[src/rtl/serial_adder_pkg.sv]
// Shared types and defaults for the bit-serial adder.
package serial_adder_pkg;

    localparam int DEF_WIDTH = 8;

    typedef enum logic [1:0] {
        ST_IDLE = 2'd0,
        ST_ADD  = 2'd1,
        ST_DONE = 2'd2
    } state_t;

endpackage

[src/rtl/serial_adder_if.sv]
// Operand/result bundle between the operand serializer (master) and the adder (slave).
interface serial_adder_if
    import serial_adder_pkg::*;
#(
    parameter int WIDTH = DEF_WIDTH
);
    logic             i_start;
    logic             i_valid;
    logic             i_bit1;
    logic             i_bit2;
    logic             busy;
    logic             sum;
    logic             sum_valid;
    logic [WIDTH-1:0] result;
    logic             carry;
    logic             done;

    modport master (
        output i_start, i_valid, i_bit1, i_bit2,
        input  busy, sum, sum_valid, result, carry, done
    );

    modport slave (
        input  i_start, i_valid, i_bit1, i_bit2,
        output busy, sum, sum_valid, result, carry, done
    );
endinterface

[src/rtl/serial_adder_full_adder_cell.sv]
// One-bit full adder built from two half adders; the serial slice of the adder.
module half_adder (
    input  logic a,
    input  logic b,
    output logic s,
    output logic c
);
    assign s = a ^ b;
    assign c = a & b;
endmodule

module full_adder_cell (
    input  logic a,
    input  logic b,
    input  logic cin,
    output logic s,
    output logic cout
);
    logic s0, c0, c1;

    half_adder u_ha0 (.a(a),  .b(b),   .s(s0), .c(c0));
    half_adder u_ha1 (.a(s0), .b(cin), .s(s),  .c(c1));

    assign cout = c0 | c1;
endmodule

[src/rtl/serial_adder.sv]
// LSB-first bit-serial adder: one bit pair per accepted cycle, carry kept in a single flop,
// serial sum out plus the assembled parallel result and final carry.
module serial_adder
    import serial_adder_pkg::*;
#(
    parameter int WIDTH = DEF_WIDTH
)(
    input  logic          i_clk,
    input  logic          i_rst,
    serial_adder_if.slave bus
);
    localparam int               CNT_W    = (WIDTH > 1) ? $clog2(WIDTH) : 1;
    localparam logic [CNT_W-1:0] CNT_LAST = CNT_W'(WIDTH - 1);

    state_t           state_q, state_d;
    logic [CNT_W-1:0] cnt_q, cnt_d;
    logic             cin_q, cin_d;
    logic             sum_q, sum_d;
    logic             sum_valid_q, sum_valid_d;
    logic [WIDTH-1:0] result_q, result_d;
    logic             carry_q, carry_d;
    logic             busy_o, done_o;
    logic             fa_s, fa_cout;
    logic             accept;
    logic             last_bit;

    assign accept   = (state_q == ST_ADD) && bus.i_valid;
    assign last_bit = (cnt_q == CNT_LAST);

    full_adder_cell u_fa (
        .a    (bus.i_bit1),
        .b    (bus.i_bit2),
        .cin  (cin_q),
        .s    (fa_s),
        .cout (fa_cout)
    );

    always_ff @(posedge i_clk) begin
        if (i_rst) state_q <= ST_IDLE;
        else       state_q <= state_d;
    end

    always_comb begin
        state_d = state_q;
        case (state_q)
            ST_IDLE: if (bus.i_start) state_d = ST_ADD;
            ST_ADD:  if (accept && last_bit) state_d = ST_DONE;
            ST_DONE: state_d = ST_IDLE;
            default: state_d = ST_IDLE;
        endcase
    end

    always_comb begin
        busy_o = (state_q == ST_ADD) || (state_q == ST_DONE);
        done_o = (state_q == ST_DONE);
    end

    // A stall leaves carry, counter and result untouched; sum keeps its last bit.
    always_comb begin
        cnt_d       = cnt_q;
        cin_d       = cin_q;
        sum_d       = sum_q;
        sum_valid_d = 1'b0;
        result_d    = result_q;
        carry_d     = carry_q;
        if ((state_q == ST_IDLE) && bus.i_start) begin
            cnt_d    = '0;
            cin_d    = 1'b0;
            result_d = '0;
            carry_d  = 1'b0;
        end else if (accept) begin
            sum_d       = fa_s;
            sum_valid_d = 1'b1;
            result_d    = {fa_s, result_q[WIDTH-1:1]};
            cin_d       = fa_cout;
            if (last_bit) carry_d = fa_cout;
            else          cnt_d   = cnt_q + 1'b1;
        end
    end

    always_ff @(posedge i_clk) begin
        if (i_rst) begin
            cnt_q       <= '0;
            cin_q       <= 1'b0;
            sum_q       <= 1'b0;
            sum_valid_q <= 1'b0;
            result_q    <= '0;
            carry_q     <= 1'b0;
        end else begin
            cnt_q       <= cnt_d;
            cin_q       <= cin_d;
            sum_q       <= sum_d;
            sum_valid_q <= sum_valid_d;
            result_q    <= result_d;
            carry_q     <= carry_d;
        end
    end

    assign bus.busy      = busy_o;
    assign bus.done      = done_o;
    assign bus.sum       = sum_q;
    assign bus.sum_valid = sum_valid_q;
    assign bus.result    = result_q;
    assign bus.carry     = carry_q;

endmodule

[src/flat_wrapper.sv]
// flat-port wrapper written by rule: the top's interface ports become plain ports
module serial_adder_flat import serial_adder_pkg::*;
#(
    parameter int WIDTH = DEF_WIDTH
)
  (i_clk, i_rst, bus_i_start, bus_i_valid, bus_i_bit1, bus_i_bit2, bus_busy, bus_sum, bus_sum_valid, bus_result, bus_carry, bus_done);
  serial_adder_if #(.WIDTH(WIDTH)) bus_i ();
  input  logic i_clk;
  input  logic i_rst;
  input wire logic [$bits(bus_i.i_start)-1:0] bus_i_start;
  input wire logic [$bits(bus_i.i_valid)-1:0] bus_i_valid;
  input wire logic [$bits(bus_i.i_bit1)-1:0] bus_i_bit1;
  input wire logic [$bits(bus_i.i_bit2)-1:0] bus_i_bit2;
  output wire logic [$bits(bus_i.busy)-1:0] bus_busy;
  output wire logic [$bits(bus_i.sum)-1:0] bus_sum;
  output wire logic [$bits(bus_i.sum_valid)-1:0] bus_sum_valid;
  output wire logic [$bits(bus_i.result)-1:0] bus_result;
  output wire logic [$bits(bus_i.carry)-1:0] bus_carry;
  output wire logic [$bits(bus_i.done)-1:0] bus_done;
  assign bus_i.i_start = bus_i_start;
  assign bus_i.i_valid = bus_i_valid;
  assign bus_i.i_bit1 = bus_i_bit1;
  assign bus_i.i_bit2 = bus_i_bit2;
  assign bus_busy = bus_i.busy;
  assign bus_sum = bus_i.sum;
  assign bus_sum_valid = bus_i.sum_valid;
  assign bus_result = bus_i.result;
  assign bus_carry = bus_i.carry;
  assign bus_done = bus_i.done;
  serial_adder #(.WIDTH(WIDTH)) u_core (.i_clk(i_clk), .i_rst(i_rst), .bus(bus_i));
endmodule
[config.mk]
export PLATFORM = ihp-sg13g2
export DESIGN_NAME = serial_adder_flat
export DESIGN_NICKNAME = d
export VERILOG_FILES = /design/src/rtl/serial_adder_pkg.sv /design/src/rtl/serial_adder_if.sv /design/src/rtl/serial_adder_full_adder_cell.sv /design/src/rtl/serial_adder.sv /design/src/flat_wrapper.sv
export SDC_FILE = /design/constraint.sdc
export NUM_CORES = 1
export LEC_CHECK = 0
export BUFFER_PORTS_ARGS = -buffer_cell sg13g2_buf_1
export CAP_MARGIN = 20
export CELL_PAD_IN_SITES_DETAIL_PLACEMENT = 2
export CELL_PAD_IN_SITES_GLOBAL_PLACEMENT = 2
export CORE_MARGIN = 20
export CORE_UTILIZATION = 35
export DETAILED_ROUTE_END_ITERATION = 10
export PLACE_DENSITY = 0.9
export SLEW_MARGIN = 20
export SYNTH_ARGS = -nofsm -noshare
export SYNTH_HDL_FRONTEND = slang
export SYNTH_SLANG_ARGS = --single-unit
[constraint.sdc]
create_clock -name i_clk -period 1.1 [get_ports i_clk]
set_input_delay 0.22 -clock i_clk [delete_from_list [all_inputs] [get_ports i_clk]]
set_output_delay 0.22 -clock i_clk [all_outputs]
set_load 0.01 [all_outputs]
After elaboration in Yosys (flattened, before gate mapping)
Cells that the tools add are included. Widths: inputs -> output; s select.

Output and inout bits: 13. Input bits: 6. Word-level logic and storage cells: 34. Register bits: 17.

Bitwise logic cells: 7. Muxes and demuxes: 4. Add/sub/neg operators: 1. Equality and inequality tests: 5. Reductions and logical operators: 10.

Operators with widths (count): $reduce_and 2->1 (4); $mux 2 (2); $ne 2x2->1 const B (2); $pmux 2 s2 (1); $add 3x1->3 const B (1); $eq 3x3->1 const B (1); $logic_and 1x1->1 (3); $and 1x1->1 (2); $eq 2x1->1 const B (1); $eq 2x2->1 const B (1); $logic_not 2->1 (1); $not 1->1 (2); $reduce_or 2->1 (1); $xor 1x1->1 (2); $logic_or 1x1->1 (1); $mux 1 (1); $or 1x1->1 (1).

Logic depth before layout (Yosys ltp)
Gate-level depths: netlist (run 1).

Word-level depth: 5. Mapped depth: 5. Gate-level depth less buffers: 4.

Modules after synthesis
Synthesis (run 1) repeated with hierarchy kept, for this count alone.

Cells, all modules: 77. Area, all modules: 1513.2 sq um.

By module, submodules not included: serial_adder (instances 1, cells each 72, area each 1457.0 sq um); half_adder (instances 2, cells each 2, area each 23.6 sq um); full_adder_cell (instances 1, cells each 1, area each 9.1 sq um).

Worst setup path after synthesis (run 1)
OpenSTA, ideal clock, no wires.

Path type: register to register. Start: reg u_core.state_q[0]. End: reg u_core.carry_q (netlist: u_core.bus.carry). Buffers on the path: 1. Arrival time: 0.684 ns. Path slack: 0.294 ns. Cell stages (with the launch flop): 5. Cells stage by stage: dfrbpq_1 -> nand3b_1 -> buf_4 -> or4_1 -> a21oi_2.

Cells in the longest elaborated chain, start to end: 3. Elaborated cells on any way between the ends: 6. Those cells by class: eq/ne (1); reduce/logical (5).

Ends and longest elaborated chain: start: declaration (line serial_adder.sv:15) `state_t state_q, state_d;`; start signal: assignment (line serial_adder.sv:40) `else state_q <= state_d;`; $eq 2x1->1 / $logic_not 2->1 (equally long branches) (line serial_adder.sv:27, serial_adder.sv:66); $logic_and 1x1->1 (on tied branches) (line serial_adder.sv:27, serial_adder.sv:66); $reduce_and 2->1 (no source line) / $reduce_or 2->1 (equally long branches); end signal: assignment (line serial_adder.sv:95) `carry_q <= carry_d;`; end: declaration (line serial_adder.sv:21) `logic carry_q, carry_d;`.

Several ways; a longest one is shown, not always the timed one. A chain may end at the register's enable or synchronous reset.

Final worst setup path (run 1)
Start: reg u_core.state_q[0]. End: reg u_core.result_q[2] (netlist: u_core.bus.result[2]).

Cells in the longest elaborated chain, start to end: 3. Elaborated cells on any way between the ends: 5. Those cells by class: eq/ne (1); reduce/logical (4).

Ends and longest elaborated chain: $logic_not 2->1 (line serial_adder.sv:66) `if ((state_q == ST_IDLE) && bus.i_start) begin`; $logic_and 1x1->1 (line serial_adder.sv:66); $reduce_or 2->1 (no source line); end signal: assignment (line serial_adder.sv:94) `result_q <= result_d;`; end: declaration (line serial_adder.sv:20) `logic [WIDTH-1:0] result_q, result_d;`.

Several ways; a longest one is shown, not always the timed one.

==> run summary, run 1 <==
Synth cell count leaders - nand2_1 (18), dfrbpq_1 (17), a21oi_1 (13), nor2_1 (7)
Mapped Area - 0.001444 sq mm
Setup Skew - 0.006516 ns
R2r endpoint - u_core.bus.result[2]
Tap cells - 0
Peak fanout along the critical path - 8
Hold depth - 2
R2R Path Start - u_core.state_q[0]
Multi-input gate area - 537.1 sq um
DR vias - 648
CTS buffer count - 5
Hold_sp - i_rst
DRC Markers - 0
Final hold violation count - 0
Initial antenna violation count - 0
Final Power - 1.155 mW
CTS tree - done
Yosys top cell area share - 0.5766
Slew @ Worst Pin - 0.2101 ns
Mean routed wirelength per cell - 22.67 microns
Startpoint types - flop
Fin crit share - 0.8717
WHS - 0.2008 ns
Pwr per Cell Area - 664.3 mW/mm^2
Reg2Reg Setup Slack - 0.14 ns
FF+latch area - 832.8 sq um
Largest net degree at the start of global routing - 9
Die width - 104.2 microns
Status - complete, no violations
Max-fanout violation count - 0
Area growth from synthesis to layout - 20.35%
Post-CTS sizing - 0
Initial core utilization - 0.3741
Iter 0 DRT Violations - 30
Setup tns final - 0 ns
Hold Path Class - primary input to flop
Root Buffer Master - buf_2
Post-Syn Instances - 83
Die area - 0.01086 sq mm
Final HPWL DP - 2235 microns
Warnings from Yosys - 1
Worst-case clock buffer depth - 2
Most frequent cell after synthesis - nand2_1
Yosys cell types - 23
Critical Path Source - u_core.state_q[0]
Clock sink count - 17
Crit end category - flop
Placeable Area - 0.003861 sq mm
Total global-route track usage - 0.04022
Antenna Violating Nets Remaining - 0
PortBufs - 18
Data arrival, critical path - 1.04 ns
Clk pin slew, worst setup/hold paths - 0.06 ns
Cells on worst reg2reg path - 5
Max-slew headroom at the worst pin - 0.9162
Die Y-Extent - 104.2 microns
Max Cap Viol - 0
Post-CTS setup buffer count - 0
Lkg Pwr - 132.7 nW
Ant diodes - 0
Hold Crit Endpoint - u_core.bus.sum
Routed wire length - 2857 microns
Pins Over Slew Limit - 0
Leading area contributor after synthesis - dfrbpq_1
Fmax - 1043 MHz
H-tree lvl count - 2
GPL Wtd Cong - 0.4774
Synth Flop Type - dfrbpq_1
Period minus WS final - 0.9589 ns
Max VDD drop - 4.009 mV
CP Data Required Time - 1.18 ns
Critical setup path kind - flop to flop
Fillcell total - 266
First-pass GRT wire length - 4507 microns
Synthesized area per cell - 17.40 sq um
Grt ovf - 0
RSZ-0062 raised after global routing - false
Final setup viols - 0
Ports - 19
DR vias/cell - 5.143
Drt first pass iters - 3
Final Net Count - 131
Worst-Skew Late Latency - 0.19 ns
Sequential fraction of the synthesis area - 0.5766
FP Rows - 16
Synthesized flop and latch total - 17
Ratio of cells with drive above 1 in the final layout - 0.07937
Vias in the first global route - 718
Hold buffer count at CTS - 0
Top post-synthesis cells by area - dfrbpq_1 (58%), nand2_1 (9.0%), a21oi_1 (8.2%), nor2_1 (3.5%), xnor2_1 (2.0%)
-- flip-flops by register name, indices dropped and copies added (netlist names) --
signal / cells
u_core.state_q: 2
u_core.bus.sum_valid: 1
u_core.bus.carry: 1
u_core.bus.result: 8
u_core.bus.sum: 1
u_core.cnt_q: 3
u_core.cin_q: 1
-- power breakdown --
group | total (mW) | internal (mW) | switching (mW)
combinational | 0.0578 | 0.0194 | 0.0383
clock | 0.250 | 0.0986 | 0.152
sequential | 0.847 | 0.841 | 0.00604
-- critical path, cell delays in order (launching register included) --
cell      delay [ns]
dfrbpq_1        0.26
nand3b_1        0.18
buf_1           0.14
buf_2           0.13
nand2_1         0.06
a21oi_1         0.06
-- cell usage in the layout (no fill, tap or decap) --
cell type  netlist  routed
and2_2           1       1
xor2_1           1       1
a21oi_2          1       1
and3_1           1       1
nor2_1           7       7
nor3_1           3       3
nand3_1          2       2
o21ai_1          3       3
nor2b_1          2       2
xnor2_1          2       2
buf_1            0      20
and4_1           1       1
nand2_1         18      18
a21o_1           1       1
buf_2            2       8
inv_1            2       5
dfrbpq_1        17      17
a21oi_1         13      13
or4_1            1       1
tiehi            1      17
nand3b_1         1       1
nor4_1           1       1
-- cell type report --
type / instances / area share
Clock buffer: 5 / 0.02610
Clock inverter: 3 / 0.009395
Inverter: 2 / 0.006263
Multi-Input combinational cell: 59 / 0.3090
Sequential cell: 17 / 0.4791
Tie cell: 17 / 0.07098
Timing Repair Buffer: 23 / 0.09916
-- worst max-delay path by stage --
| stage | end |
|---|---|
| 2_1_floorplan | u_core.bus.carry |
| 3_3_place_gp | u_core.bus.result[5] |
| 3_5_place_dp | u_core.cnt_q[1] |
| 4_1_cts | u_core.bus.result[2] |
| 5_1_grt | u_core.bus.result[2] |
| 6_report | u_core.bus.result[2] |
-- per-stage QoR --
stage                       util  instances  instance area, sq um  worst slack [ns]
final                     0.4502        126                  1738            0.1411
after global routing      0.4502        126                  1738           0.06250
after CTS                 0.4502        126                  1738            0.1109
after detailed placement  0.4342        118                  1677            0.1073
after global placement    0.4342        118                  1677            0.1595
after floorplan                -         99                  1560            0.2944
-- logic make-up (layout without fill, tap and decap cells) --
| kind of cell | count (synthesis) | after routing | share of synthesized area |
|---|---|---|---|
| buffers and inverters | 6 | 33 | 0.04648 |
| and+or+nand+nor | 38 | 38 | 0.2224 |
| AOI/OAI and AO/OA | 18 | 18 | 0.1193 |
| other | 1 | 17 | 0.005025 |
| DFF | 17 | 17 | 0.5766 |
| xor gates and xnor gates | 3 | 3 | 0.03015 |
-- metal layers --
metal / share of wire / wire (microns) / GRT usage / vias up
Metal4: 0.014 / 39 / 0 / 0
Metal1: - / - / - / 358
Metal2: 0.62 / 1766 / 0.1134 / 286
Metal5: 0 / 0 / 0 / -
Metal3: 0.37 / 1050 / 0.05550 / 4
Power figures use the tool's default switching activity.
==> inputs of run 2 (changes only) <==
clock period = 1.05 ns   (was 1.1 ns; I/O delays follow)
==> run 2 against run 1 <==
Compared with the run above: worst setup slack worse by 0.024 ns; sequential share of layout area down 0.15 points; clock power up 8.0%; largest cell class unchanged.
==> run summary, run 2 (synthesis gave the netlist of run 1 again) <==
Status - complete, no violations
DRC Markers - 0 (unchanged)
Hold buffer count at CTS - 0 (unchanged)
Tap cells - 0 (unchanged)
Critical setup path kind - flop to flop
Initial antenna violation count - 0 (unchanged)
DR vias - 664 (+2.5%)
Routed Metal4 length - 7 microns (-82%)
Max reg flops - 8 (unchanged)
Max VDD drop - 3.900 mV (-2.7%)
Metal2 WL - 1875 microns (+6.2%)
Hold Path Class - primary input to flop
Pwr per Cell Area - 698.7 mW/mm^2 (+5.2%)
Seq pwr share - 0.728 (-0.005)
DR WL Metal3 - 1075 microns (+2.4%)
CTS tree - done
Period minus WS final - 0.9333 ns (-0.02562 ns)
R2R Path Start - u_core.state_q[1]
DR vias/cell - 5.228 (+1.7%)
Die area - 0.01086 sq mm (unchanged)
H-tree lvl count - 2 (unchanged)
Pre-CTS WS - 0.07566 ns (-0.03165 ns)
Worst path max stage delay - 0.25 ns (about the same)
Reg2Reg Setup Slack - 0.12 ns (-0.02 ns)
Ant diodes - 0 (unchanged)
Worst-case clock buffer depth - 2 (unchanged)
Slew @ Worst Pin - 0.2109 ns (+0.0008509 ns)
Max Cap Viol - 0 (unchanged)
Grt ovf - 0 (unchanged)
Lkg Pwr - 132.7 nW (about the same)
Final Net Count - 132 (+0.76%)
Initial core utilization - 0.3741 (unchanged)
CTS buffer count - 5 (unchanged)
Setup ws final - 0.1167 ns (-0.02438 ns)
Final setup viols - 0 (unchanged)
Fmax - 1072 MHz (+2.7%)
Antenna Violating Nets Remaining - 0 (unchanged)
NetSw - 0.2138 mW (+9.1%)
Max-fanout violation count - 0 (unchanged)
Routed wire length - 2958 microns (+3.5%)
Iter 0 DRT Violations - 45 (+50%)
Drt first pass iters - 3 (unchanged)
Vias in the first global route - 709 (-1.3%)
Mean routed wirelength per cell - 23.29 microns (+2.7%)
Critical Path Source - u_core.state_q[1]
Die Y-Extent - 104.2 microns (unchanged)
Final hold violation count - 0 (unchanged)
Pins Over Slew Limit - 0 (unchanged)
FP Rows - 16 (unchanged)
PortBufs - 18 (unchanged)
Clk pin slew, worst setup/hold paths - 0.06 ns (about the same)
Setup Skew - 0.008210 ns (+0.001694 ns)
Hold_sp - i_rst
Placeable Area - 0.003861 sq mm (unchanged)
Die width - 104.2 microns (unchanged)
Combinational share of power - 0.051 (about the same)
Max-slew headroom at the worst pin - 0.9159 (about the same)
Peak fanout along the critical path - 8 (unchanged)
Ratio of cells with drive above 1 in the final layout - 0.07087 (-0.008499)
Clock sink count - 17 (unchanged)
Slowest library cell on the worst path - dfrbpq_1
Clock share of power - 0.221 (+0.004)
Setup tns final - 0 ns (unchanged)
Worst-Skew Late Latency - 0.20 ns (about the same)
RSZ-0062 raised after global routing - false
First-pass GRT wire length - 4766 microns (+5.7%)
Sw Ratio - 0.1755 (+0.005851)
Fin crit share - 0.8888 (+0.01711)
Commonest non-fill, non-tap cell in the layout - buf_1
CP Data Required Time - 1.13 ns (-0.05 ns)
Final HPWL DP - 2358 microns (+5.5%)
Highest-count cells in the layout ignoring fill and taps - buf_1 (22), nand2_1 (18), dfrbpq_1 (17), tiehi (17), a21oi_1 (13)
Crit-path cells - nand3b_1, buf_1, buf_2, nand2_1, a21oi_1
Crit end category - flop
Root Buffer Master - buf_2
Largest net degree at the start of global routing - 9 (unchanged)
Ports - 19 (unchanged)
Data arrival, critical path - 1.01 ns (-0.03 ns)
Startpoint types - flop
Total global-route track usage - 0.04343 (+0.003206)
GPL Wtd Cong - 0.4778 (about the same)
Area growth from synthesis to layout - 20.73%
Internal - 1.004 mW (+4.8%)
## run 2: cell count changes in the layout (fill, tap and decap cells not counted), sizes merged
cell,previous run,this run
buf,28,29
## run 2: final cells by class
cell class | count | area, sq um
clock buffers | 5 | 45.36
clock inverters | 3 | 16.33
fillers | 267 | 2117
inverters | 2 | 10.89
multi-input cells | 59 | 537.1
flip-flops and latches | 17 | 832.8
tie cells | 17 | 123.4
repair buffers | 24 | 177.8
## run 2: final timing paths
| kind | endpoint | depth (start not counted) |
|---|---|---|
| hold / removal | u_core.bus.sum | 2 |
| setup reg to reg | u_core.bus.result[6] | 5 |
| setup / recovery | u_core.bus.result[6] | 5 |
| hold reg to reg | u_core.bus.sum | 2 |
## run 2: what timing repair did
| action | 4_1_cts | 5_1_grt |
|---|---|---|
| setup buffers | 0 | 0 |
| resized for setup | 0 | 1 |
| endpoints found under the setup margin | 0 | 7 |
## run 2: worst max-delay path: cells and delay by family, from the launching register on
family	cells	cell delay (ns)
buffers and inverters	2	0.28
DFF	1	0.25
and+or+nand+nor	2	0.20
AOI/OAI and AO/OA	1	0.08
## run 2: power by group through the flow
stage	combinational [mW]	sequential, mW	clock, mW
floorplan	0.0417	0.902	0
global placement	0.0571	0.902	0
detailed placement	0.0613	0.902	0
CTS	0.0618	0.886	0.277
global route	0.0713	0.885	0.310
finish	0.0621	0.887	0.270
## run 2: per-layer routing
metal	global-route usage	up-vias	part of all wire
Metal1	-	361	-
Metal2	0.1275	301	0.63
Metal3	0.05617	2	0.36
Metal4	0	0	0.0024
Metal5	0	-	0
## run 2: through the flow
step / instances / power (mW) / hold WS (ns) / area, sq um / utilization
after floorplan: 99 / 0.9432 / 0.2627 / 1560 / -
after global placement: 119 / 0.9588 / 0.2876 / 1680 / 0.4352
after detailed placement: 119 / 0.9633 / 0.2924 / 1680 / 0.4352
after CTS: 127 / 1.224 / 0.1730 / 1742 / 0.4511
after global routing: 127 / 1.266 / 0.1708 / 1744 / 0.4516
final: 127 / 1.218 / 0.1772 / 1744 / 0.4516
